--- src/rtl/fft_pkg.sv ---
// Shared types and helpers for the FFT front-end: complex sample type,
// Re/Im index constants, bit-reversal helper and default sizing.
package fft_pkg;

  localparam int DEF_POINT_FFT_POW2 = 4;
  localparam int DEF_FRAC_BITS      = 15;

  localparam int RE = 0;
  localparam int IM = 1;

  typedef logic signed [1:0][DEF_FRAC_BITS:0] cplx_t;

  // Reverses the low 'width' bits of idx; upper bits return as zero.
  function automatic logic [31:0] bitrev(input logic [31:0] idx, input int width);
    logic [31:0] r;
    r = '0;
    for (int i = 0; i < width; i++) begin
      r[i] = idx[width-1-i];
    end
    return r;
  endfunction

endpackage

--- src/rtl/fft_frame_bank.sv ---
// One frame buffer: 2^ADDR_W complex registers, single write port, all slots read in parallel.
// Latency: write visible on rdata the cycle after we.
// Backpressure: none; the owner decides when to write.
module fft_frame_bank #(
  parameter int ADDR_W = 4,
  parameter int DW     = 16
) (
  input  logic                                clk_i,
  input  logic                                rst_ni,
  input  logic                                we,
  input  logic [ADDR_W-1:0]                   waddr,
  input  logic [1:0][DW-1:0]                  wdata,
  output logic [(1<<ADDR_W)-1:0][1:0][DW-1:0] rdata
);

  logic [(1<<ADDR_W)-1:0][1:0][DW-1:0] mem_q;

  always_ff @(posedge clk_i or negedge rst_ni) begin
    if (!rst_ni) begin
      mem_q <= '0;
    end else if (we) begin
      mem_q[waddr] <= wdata;
    end
  end

  assign rdata = mem_q;

endmodule

--- src/rtl/fft_frame_loader.sv ---
// Packs a sample stream into ping-pong frames for top_fft; FFT_FRAME_LOADER_BITREV_EN stores bit-reversed.
// Latency: frame_valid_o rises 1 clk after the last sample of a frame is accepted.
// Backpressure: s_ready_o drops only when both banks hold untaken frames.
module fft_frame_loader
  import fft_pkg::*;
#(
  parameter int POINT_FFT_POW2 = DEF_POINT_FFT_POW2,
  parameter int FRAC_BITS      = DEF_FRAC_BITS
) (
  input  logic                                         clk_i,
  input  logic                                         rst_ni,
  input  logic                                         flush_i,
  input  logic                                         s_valid_i,
  output logic                                         s_ready_o,
  input  logic [1:0][FRAC_BITS:0]                      s_data_i,
  output logic                                         frame_valid_o,
  input  logic                                         frame_ready_i,
  output logic [(1<<POINT_FFT_POW2)-1:0][1:0][FRAC_BITS:0] frame_o,
  output logic [15:0]                                  frame_cnt_o
);

  localparam int POINT_FFT = 1 << POINT_FFT_POW2;
  localparam int DW        = FRAC_BITS + 1;

  logic [1:0]                full_q, full_d;
  logic                      wr_sel_q, wr_sel_d;
  logic                      rd_sel_q, rd_sel_d;
  logic [POINT_FFT_POW2-1:0] wr_idx_q, wr_idx_d;
  logic [15:0]               frame_cnt_q, frame_cnt_d;

  logic                      accept, frame_done, handoff;
  logic [POINT_FFT_POW2-1:0] wr_slot;
  logic [POINT_FFT-1:0][1:0][DW-1:0] rdata0, rdata1;

`ifdef FFT_FRAME_LOADER_BITREV_EN
  assign wr_slot = POINT_FFT_POW2'(bitrev(32'(wr_idx_q), POINT_FFT_POW2));
`else
  assign wr_slot = wr_idx_q;
`endif

  assign s_ready_o     = !full_q[wr_sel_q];
  assign frame_valid_o = full_q[rd_sel_q];
  assign frame_o       = rd_sel_q ? rdata1 : rdata0;
  assign frame_cnt_o   = frame_cnt_q;

  assign accept     = s_valid_i & s_ready_o & !flush_i;
  assign frame_done = accept & (&wr_idx_q);
  assign handoff    = frame_valid_o & frame_ready_i;

  fft_frame_bank #(.ADDR_W(POINT_FFT_POW2), .DW(DW)) u_bank0 (
    .clk_i (clk_i),
    .rst_ni(rst_ni),
    .we    (accept & !wr_sel_q),
    .waddr (wr_slot),
    .wdata (s_data_i),
    .rdata (rdata0)
  );

  fft_frame_bank #(.ADDR_W(POINT_FFT_POW2), .DW(DW)) u_bank1 (
    .clk_i (clk_i),
    .rst_ni(rst_ni),
    .we    (accept & wr_sel_q),
    .waddr (wr_slot),
    .wdata (s_data_i),
    .rdata (rdata1)
  );

  // Completion and handoff always target different banks, so both may apply together.
  always_comb begin
    full_d      = full_q;
    wr_sel_d    = wr_sel_q;
    rd_sel_d    = rd_sel_q;
    wr_idx_d    = wr_idx_q;
    frame_cnt_d = frame_cnt_q;

    if (flush_i) begin
      wr_idx_d = '0;
    end else if (accept) begin
      wr_idx_d = wr_idx_q + 1'b1;
    end

    if (frame_done) begin
      full_d[wr_sel_q] = 1'b1;
      wr_sel_d         = !wr_sel_q;
    end

    if (handoff) begin
      full_d[rd_sel_q] = 1'b0;
      rd_sel_d         = !rd_sel_q;
      frame_cnt_d      = frame_cnt_q + 16'd1;
    end
  end

  always_ff @(posedge clk_i or negedge rst_ni) begin
    if (!rst_ni) begin
      full_q      <= '0;
      wr_sel_q    <= 1'b0;
      rd_sel_q    <= 1'b0;
      wr_idx_q    <= '0;
      frame_cnt_q <= '0;
    end else begin
      full_q      <= full_d;
      wr_sel_q    <= wr_sel_d;
      rd_sel_q    <= rd_sel_d;
      wr_idx_q    <= wr_idx_d;
      frame_cnt_q <= frame_cnt_d;
    end
  end

endmodule

--- config.mk ---
export PLATFORM = ihp-sg13g2
export DESIGN_NAME = fft_frame_loader
export DESIGN_NICKNAME = d
export VERILOG_FILES = /design/src/rtl/fft_pkg.sv /design/src/rtl/fft_frame_bank.sv /design/src/rtl/fft_frame_loader.sv
export SDC_FILE = /design/constraint.sdc
export NUM_CORES = 1
export LEC_CHECK = 0
export BUFFER_PORTS_ARGS = -buffer_cell sg13g2_buf_1
export CORE_UTILIZATION = 40
export DETAILED_ROUTE_END_ITERATION = 6
export GPL_ROUTABILITY_DRIVEN = 0
export PLACE_DENSITY_LB_ADDON = 0.12
export SKIP_LAST_GASP = 1
export SYNTH_ARGS = -nofsm -noshare
export SYNTH_HDL_FRONTEND = slang
export SYNTH_SLANG_ARGS = --single-unit
--- constraint.sdc ---
create_clock -name clk_i -period 2.05 [get_ports clk_i]
set_clock_uncertainty 0.15 [all_clocks]
set_input_delay 0 -clock clk_i [delete_from_list [all_inputs] [get_ports clk_i]]
set_output_delay 0 -clock clk_i [all_outputs]
set_load 0.005 [all_outputs]
=== Word level (Yosys, flattened, before mapping) ===
Cells that the tools add are included.

* Flip-flop bits (word level): 1,048
* Input bits: 37
* Output and inout bits: 530
* Word-level logic and storage cells: 112

* Add/subtract/negate cells: 2
* $lt $le $gt $ge: 6
* Multiplexer cells: 17
* Bitwise operators: 9
* Reductions and logical operators: 9

{| class="wikitable"
|+ Operators with widths
! operator !! number
|-
| bitwise mux 512 bit || 2
|-
| two-way mux 512 bit || 1
|-
| demux 32 bit (select 4 bit) || 1
|-
| two-way mux 32 bit || 1
|-
| adder 16 x 1 -> 16 bit, second input constant || 1
|-
| two-way mux 4 bit || 2
|-
| AND 1 bit || 6
|-
| two-way mux 1 bit || 6
|-
| < comparator 4 x 5 -> 1 bit, second input constant || 1
|-
| adder 4 x 1 -> 4 bit, second input constant || 1
|-
| greater-or-equal comparator 4 x 1 -> 1 bit, second input constant || 1
|-
| zero test 1 bit || 4
|-
| < comparator 1 x 2 -> 1 bit, second input constant || 2
|-
| two-way mux 2 bit || 2
|-
| AND reduction 4 bit || 1
|-
| logical AND 1 bit || 3
|-
| AND 2 bit || 1
|-
| demux 1 bit (select 1 bit) || 2
|-
| greater-or-equal comparator 1 bit, second input constant || 2
|-
| inverter 2 bit || 1
|-
| bitwise OR 2 bit || 1
|-
| nonzero test 2 bit || 1
|}

=== Logic depth before layout (Yosys ltp) ===
Gate-level depths: netlist of the first run.

* Depth in word-level cells: 9
* Depth in mapped cells: 9
* Gate-level depth less buffers: 4

=== Modules after synthesis ===
A second synthesis of the first run with hierarchy kept.

* Cell total of the unflattened synthesis: 3,000
* Area, all modules: 83,892.4 um^2

{| class="wikitable"
|+ Modules (own cells, without submodules)
! module !! times used !! cells an instance !! area an instance (um^2) !! seq. area each (um^2)
|-
| fft_frame_bank || 2 || 1,165 || 36,023.1 || 25,082.3
|-
| fft_frame_loader || 1 || 670 || 11,846.2 || 1,175.7
|}

=== Worst setup path after synthesis of the first run ===
Ideal clock, no wire load.

* Path type: register to register
* Start point: register wr_sel_q
* End point: register u_bank0.mem_q (netlist bit u_bank0.rdata[480])
* Library setup time: 122 ps
* Arrival: 1,204 ps
* Required time: 1,778 ps
* Path slack: 574 ps
* Stages on the path, launching flop included: 10
* Path buffers: 5
* Period minus slack after synthesis: 1,476 ps
* Cell sequence: dfrbpq_1 > buf_16 > mux2_1 > buf_4 > or2_1 > buf_4 > nor4_2 > buf_8 > buf_16 > mux2_1

* Word-level cells in the longest chain between the ends: 6
* Elaborated cells between the ends (all ways): 7
* Those cells by class: 2 x mux; 3 x bitwise; 2 x reduce/logical

{| class="wikitable"
|+ RTL lines
! element !! RTL line !! text
|-
| from (decl) || fft_frame_loader.sv:26 || <nowiki>logic wr_sel_q, wr_sel_d;</nowiki>
|-
| from (signal assigned) || fft_frame_loader.sv:103 || <nowiki>wr_sel_q <= wr_sel_d;</nowiki>
|-
| two-way mux 1 bit (not written as such) (2 in series) || fft_frame_loader.sv:41 || <nowiki>assign s_ready_o = !full_q[wr_sel_q];</nowiki>
|-
| zero test 1 bit || fft_frame_loader.sv:41 ||
|-
| AND 1 bit (2 in series) || fft_frame_loader.sv:46 || <nowiki>assign accept = s_valid_i & s_ready_o & !flush_i;</nowiki>
|-
| AND 1 bit (*) || fft_frame_loader.sv:53 || <nowiki>.we (accept & !wr_sel_q),</nowiki>
|-
| to (signal, indexed assignment) || fft_frame_bank.sv:22 || <nowiki>mem_q[waddr] <= wdata;</nowiki>
|-
| to (decl) || fft_frame_bank.sv:16 || <nowiki>logic [(1<<ADDR_W)-1:0][1:0][DW-1:0] mem_q;</nowiki>
|}

Mark *: on every way between the ends. The rest lies on a longest branch, timed or not. The select of a mux whose other input is x is not followed.
A chain may end at the register's enable or synchronous reset.

=== Worst setup path in the final report of the first run ===
* Start point: register wr_idx_q[0]
* End point: register u_bank0.mem_q (netlist bit u_bank0.rdata[249])

* Word-level cells in the longest chain between the ends: 5
* Elaborated cells between the ends (all ways): 6
* Those cells by class: 2 x order compare; 3 x mux; 1 x reduce/logical

{| class="wikitable"
|+ RTL lines
! element !! RTL line !! text
|-
| from (decl) || fft_frame_loader.sv:28 || <nowiki>logic [POINT_FFT_POW2-1:0] wr_idx_q, wr_idx_d;</nowiki>
|-
| from (signal assigned) || fft_frame_loader.sv:105 || <nowiki>wr_idx_q <= wr_idx_d;</nowiki>
|-
| < comparator 4 x 5 -> 1 bit (not written as such) / greater-or-equal comparator 4 x 1 -> 1 bit (equally long branches) || fft_frame_bank.sv:22 ||
|-
| logical AND 1 bit (not written as such) || fft_frame_bank.sv:22 ||
|-
| two-way mux 32 bit (not written as such) || fft_frame_bank.sv:22 ||
|-
| demux 32 bit (select 4 bit) (*) || fft_frame_bank.sv:22 ||
|-
| bitwise mux 512 bit (*) || fft_frame_bank.sv:22 ||
|}

Mark *: on every way between the ends. The rest lies on a longest branch, timed or not.

==> results of run 1 <==
==> where the power goes <==
part           switching (mW)  internal, mW
Clock                    6.39          13.0
Combinational            1.43          1.33
Sequential              0.343          29.0
Total                    8.16          43.3
==> cells by family (layout without fill, tap and decap cells) <==
| logic type | after synthesis | count (layout) | synth area share, % |
|---|---|---|---|
| compound gates | 3 | 3 | 0.04006 |
| flops | 1048 | 1048 | 59.65 |
| xor+xnor | 21 | 21 | 0.3542 |
| buf+inv | 346 | 1434 | 6.478 |
| simple gates | 87 | 87 | 1.041 |
| other cells | 0 | 1 | 0 |
| mux | 1538 | 1538 | 32.43 |
==> critical path, stage by stage (launching register included) <==
cell and delay (ns):
dfrbpq_1 0.24, nand2_1 0.18, nor4_2 0.35, nand2_1 0.10, buf_1 0.26, buf_1 0.26
mux2_1 0.19
==> path summary, 6_finish.rpt <==
check                                     start                 end  slack (ns)
worst max-delay path                wr_idx_q[0]  u_bank0.rdata[249]        0.21
worst min-delay path               s_data_i[23]  u_bank1.rdata[183]        0.11
worst max register to register      wr_idx_q[0]  u_bank0.rdata[249]        0.21
worst min register to register  frame_cnt_o[15]     frame_cnt_o[15]        0.15
max in group asynchronous                rst_ni  u_bank1.rdata[328]        0.70
min in group asynchronous                rst_ni   u_bank1.rdata[38]        0.26
==> layout by cell type, fill, tap and decap left out, types with 4 or more instances in the layout <==
cell type	instances
dfrbpq_1	1047
nor4_2	5
nand2b_2	4
mux2_2	4
buf_16	183
buf_4	29
and2_1	4
nand2_2	9
nand3_1	9
nand2_1	10
nand4_1	5
nand2b_1	8
buf_1	1058
buf_8	20
or2_1	5
xnor2_1	18
mux2_1	1534
dlygate4sd3_1	38
nor2_1	13
inv_1	5
buf_2	101
==> routing by layer <==
| layer | up-vias | track usage [%] | share of wire (%) |
|---|---|---|---|
| Metal1 | 13777 | - | - |
| Metal2 | 13266 | 22.49 | 52 |
| Metal3 | 204 | 16.59 | 47 |
| Metal4 | 0 | 0.02319 | 0.68 |
| Metal5 | - | 0 | 0 |
==> flip-flops by register name, summed over array words and instances (netlist names) <==
register	flops
frame_cnt_o	16
full_q	2
rd_sel_q	1
u_bank0.rdata	512
u_bank1.rdata	512
wr_idx_q	4
wr_sel_q	1
==> area by class of cell <==
type	instances	area [µm²]	share of cell area, %
diodes	1	5.443	0.005502
inverters	5	27.22	0.02751
flip-flops and latches	1048	51340	51.90
clock buffers	183	8301	8.390
repair buffers	1246	10110	10.22
multi-input cells	1649	29150	29.46
==> through the flow <==
stage | std cells | utilization (%) | hold WS [ns] | TNS [ns]
6_report | 4132 | 46.31 | 0.1144 | 0
5_1_grt | 4131 | 46.31 | 0.02178 | 0
4_1_cts | 4131 | 46.30 | 0.001952 | -0.3571
3_5_place_dp | 3910 | 42.09 | 0.1033 | 0
3_3_place_gp | 3910 | 42.09 | 0.1014 | 0
2_1_floorplan | 3043 | - | -0.05299 | 0
==> what timing repair did <==
item	in CTS	in global routing
pin swaps	0	0
hold buffers	38	0
gates resized for setup	35	11
endpoints found under the hold margin	661	0
setup endpoints to repair	196	147
==> reports/metrics.yaml, run 1 <==
period_share_pct: 89.84
wl_metal2_um: 98820
drv_fanout: 2
clkSinkCount: 1048
htreeDepth: 5
finalSetupViolCount: 0
dieArea_um2: 248900
avgSynthCellArea_um2: 28.28
ant_nets: 0
grt_overflow: 0
yosys_warnings: 1
vias: 27247
die_w_um: 498.9
hold_viol_final: 0
syn_inst: 3043
grt_pass1_vias: 31272
drtPass1Iterations: 4
synth_seq_area_share_pct: 59.65
ys.flop_type: "dfrbpq_1"
core-area_um2: 213600
antenna_found_initial: 2
port_buffers: 566
worstSetupPathType: "flop to flop"
failed_checks: "max-fanout violations"
rsz0062_at_grt: "false"
synthMostInstantiatedCell: "mux2_1"
design_area_um2: 98930
arrival_ns: 1.98
netlist_area_um2: 86060
synth_nets: 3080
layout-drive-gt1-share_pct: 8.690
fp-row-count: 122
synth_top_cell_area_share_pct: 59.65
pin_count: 567
metal4_length_um: 1286
wl_metal3_um: 90110
first_iter_violations: 1169
min_path_type: "input pin to flop"
crit_path_max_fanout: 8
r2r.worst_path.cells: 6
start_kind: "flop"
cts-root-buf: "buf_16"
nWellTaps: 0
setup_ws_ns: 0.2084
netlist_top_cells_count: "1534 x mux2_1, 1048 x dfrbpq_1, 175 x buf_1, 51 x buf_16, 47 x buf_8"
drc: 0
synth_top_area_cell: "dfrbpq_1"
numCtsBuffers: 180
clk_pin_slew_ns: 0.03
clock.fmax_mhz: 543.0
drv_cap: 0
dp_hpwl_um: 149700
slew_viol_final: 0
synth.distinct_cells: 30
endpoint_kind: "flop"
fillers: 11585
via_per_inst: 6.594
ys_ff_latch: 1048
die-height_um: 498.9
dp_worst_setup_slack_ns: 0.2377
grt_pass1_wl_um: 273100
track_usage_pct: 9.663
relSlewSlack_pct: 81.88
syn_to_final_growth_pct: 14.95
tightest_slew_ns: 0.4544
clkLatencyLatePin_ns: 0.42
start_util_pct: 40.29
cts_setup_buffers: 0
routed_wl_um: 190200
status: "finished, violations left"
grt_max_degree: 17
p_leak_nw: 7936
cts_tree: "done"
cp.required_ns: 2.19
period_minus_slack_ns: 1.842
finalPower_mw: 51.45
nets: 4167
ir_drop_uv: 6238
wl_per_cell_um: 46.03
clock_path_buffers: 4
worstHoldPathCells: 3
p_per_area_nw_per_um2: 520.1
synth.area.top_cells: "dfrbpq_1 60%, mux2_1 32%, buf_16 2.7%"
place_area_um2: 89910
Power figures use the tool's default switching activity.
==> inputs of run 2 (changes only) <==
--- a/config.mk
+++ b/config.mk
@@ -6,6 +6,8 @@
 export NUM_CORES = 1
 export LEC_CHECK = 0
 export BUFFER_PORTS_ARGS = -buffer_cell sg13g2_buf_1
+export CELL_PAD_IN_SITES_DETAIL_PLACEMENT = 0
+export CELL_PAD_IN_SITES_GLOBAL_PLACEMENT = 1
 export CORE_UTILIZATION = 40
 export DETAILED_ROUTE_END_ITERATION = 6
 export GPL_ROUTABILITY_DRIVEN = 0
==> reports/metrics.yaml, run 2 (same netlist as run 1, synthesis figures left out) <==
layout-drive-gt1-share_pct: 10.88  # +2.2 points
cp.required_ns: 1.90  # -0.29 ns
die_w_um: 498.9  # unchanged
numCtsBuffers: 180  # unchanged
wl_per_cell_um: 45.56  # -1.0%
crit_path_max_fanout: 8  # unchanged
period_minus_slack_ns: 1.840  # -0.002020 ns
grt_busiest_layer: "Metal2"
relSlewSlack_pct: 71.20  # -11 points
dp_hpwl_um: 150000  # +0.24%
drc: 0  # unchanged
grt_pass1_vias: 31075  # -0.63%
htreeDepth: 5  # unchanged
nets: 4208  # +0.98%
start_util_pct: 40.29  # unchanged
placedCellCount: 3949  # +1.0%
clkLatencyLatePin_ns: 0.41  # about the same
worstSetupPathType: "flop to primary output"
antenna_cells: 0  # -1
crit_top_cell: "buf_2"
dieArea_um2: 248900  # unchanged
via_per_inst: 6.542  # -0.80%
drv_cap: 0  # unchanged
nWellTaps: 0  # unchanged
gr-usage-metal3_pct: 16.33  # -0.26 points
final_common_cell: "mux2_1"
switching_share_pct: 15.71  # -0.14 points
worst-path-buf-inv: 6  # +4
arrival_ns: 1.69  # -0.29 ns
core-area_um2: 213600  # unchanged
period_share_pct: 89.74  # -0.099 points
crit_family: "buffers and inverters"
ir_drop_uv: 6000  # -3.8%
grt_use_metal4_pct: 0.01657  # -0.0066 points
slew_viol_final: 0  # unchanged
routed_wl_um: 190100  # about the same
pin_count: 567  # unchanged
track_usage_pct: 9.667  # about the same
drtPass1Iterations: 4  # unchanged
clock.fmax_mhz: 543.6  # +0.11%
max_stage_delay_ns: 0.22  # -0.13 ns
start_kind: "flop"
crit_chain: "buf_8 > buf_2 > buf_1 > buf_2 > buf_2 > mux2_1 > buf_1"
first_iter_violations: 1077  # -7.9%
p_per_area_nw_per_um2: 515.4  # -0.90%
crit_slowest_cell: "dfrbpq_1"
utilization_pct: 46.73  # +0.42 points
cts-root-buf: "buf_16"
finalPower_mw: 51.45  # about the same
sequentialPowerShare_pct: 57.0  # about the same
hold_viol_final: 0  # unchanged
rsz0062_at_grt: "true"
antenna_found_initial: 1  # -1
vias: 27292  # +0.17%
cts_tree: "done"
die-height_um: 498.9  # unchanged
tightest_slew_ns: 0.7222  # +0.2677 ns
p_int_mw: 43.36  # +0.16%
grt_max_degree: 17  # unchanged
final_cell_mix: "1534 x mux2_1, 1048 x dfrbpq_1, 1001 x buf_1, 186 x buf_16, 159 x buf_2"
status: "finished, violations left"
dp_worst_setup_slack_ns: 0.03506  # -0.2026 ns
min_path_type: "input pin to flop"
power_switching_mw: 8.081  # -0.92%
endpoint_kind: "primary output"
grt_pass1_wl_um: 272700  # -0.13%
clkSinkCount: 1048  # unchanged
clkPwrFrac_pct: 37.6  # about the same
clk_pin_slew_ns: 0.03  # about the same
p_leak_nw: 7920  # -0.20%
drv_fanout: 1  # -1
failed_checks: "max-fanout violations"
syn_to_final_growth_pct: 15.99
port_buffers: 566  # unchanged
grt_overflow: 0  # unchanged
clock_path_buffers: 4  # unchanged
cts_setup_buffers: 0  # unchanged
ant_nets: 0  # unchanged
grt_util_metal2_pct: 22.84  # +0.35 points
setup_ws_ns: 0.2104  # +0.002020 ns
finalSetupViolCount: 0  # unchanged
fp-row-count: 122  # unchanged
fin_cells: 4172  # +0.97%
pwr-share-comb_pct: 5.4  # about the same
[run 2: cell types whose count changed in the layout (fill, tap and decap cells not counted), sizes merged]
cell / change
antennanp: -1
buf: +39
dlygate4sd3: +2
[run 2: layer usage]
metal   part of all wire, %  vias up  routed length [µm]
Metal1                    -    13854                   -
Metal2                   53    13219               99860
Metal3                   47      217               88770
Metal4                 0.75        2                1417
Metal5                0.013        -                  24
[run 2: path summary, 6_finish.rpt]
| path | from | endpoint | slack, ns | cells after the start |
|---|---|---|---|---|
| worst max-delay path | rd_sel_q | frame_o[28] | 0.21 | 7 |
| worst min-delay path | s_data_i[9] | u_bank1.rdata[425] | 0.14 | 3 |
| worst max register to register | wr_idx_q[0] | u_bank0.rdata[294] | 0.22 | 5 |
| worst min register to register | frame_cnt_o[13] | frame_cnt_o[13] | 0.15 | 1 |
| max in group asynchronous | rst_ni | u_bank1.rdata[101] | 0.59 | 5 |
| min in group asynchronous | rst_ni | u_bank1.rdata[357] | 0.33 | 2 |
[run 2: cell type report]
type,instances,area [µm²]
clock buffer,183,8301
timing repair buffer,1287,11010
inverter,5,27.22
fill,11452,113800
sequential,1048,51340
multi-input combinational,1649,29150
[run 2: worst register-to-register path, delay by kind of cell, from the launching register on]
| family | cells | stage delay, ns |
|---|---|---|
| buffers and inverters | 1 | 0.23 |
| DFF | 1 | 0.24 |
| muxes | 1 | 0.16 |
| and+or+nand+nor | 3 | 0.94 |
[run 2: power by group through the flow]
| stage | sequential (mW) | clock, mW | combinational (mW) |
|---|---|---|---|
| final | 29.3 | 19.3 | 2.80 |
| after global routing | 29.4 | 20.3 | 3.11 |
| after CTS | 29.3 | 19.5 | 2.90 |
| after detailed placement | 29.5 | 0 | 2.84 |
| after global placement | 29.5 | 0 | 2.81 |
| after floorplan | 29.4 | 0 | 1.35 |
[run 2: through the flow]
step | hold WS [ns] | cell area, µm² | TNS [ns]
after floorplan | -0.05299 | 86060 | 0
after global placement | 0.1021 | 90710 | 0
after detailed placement | 0.1129 | 90760 | 0
after CTS | 0.008662 | 99750 | 0
after global routing | 0.02809 | 99820 | -0.007826
final | 0.1363 | 99820 | 0
[run 2: repair_timing]
action | 4_1_cts | 5_1_grt
pin swaps | 0 | 0
gates resized for setup | 22 | 22
hold buffers | 40 | 0
cloned | 0 | 0
endpoints found under the hold margin | 754 | 0
setup endpoints to repair | 111 | 140
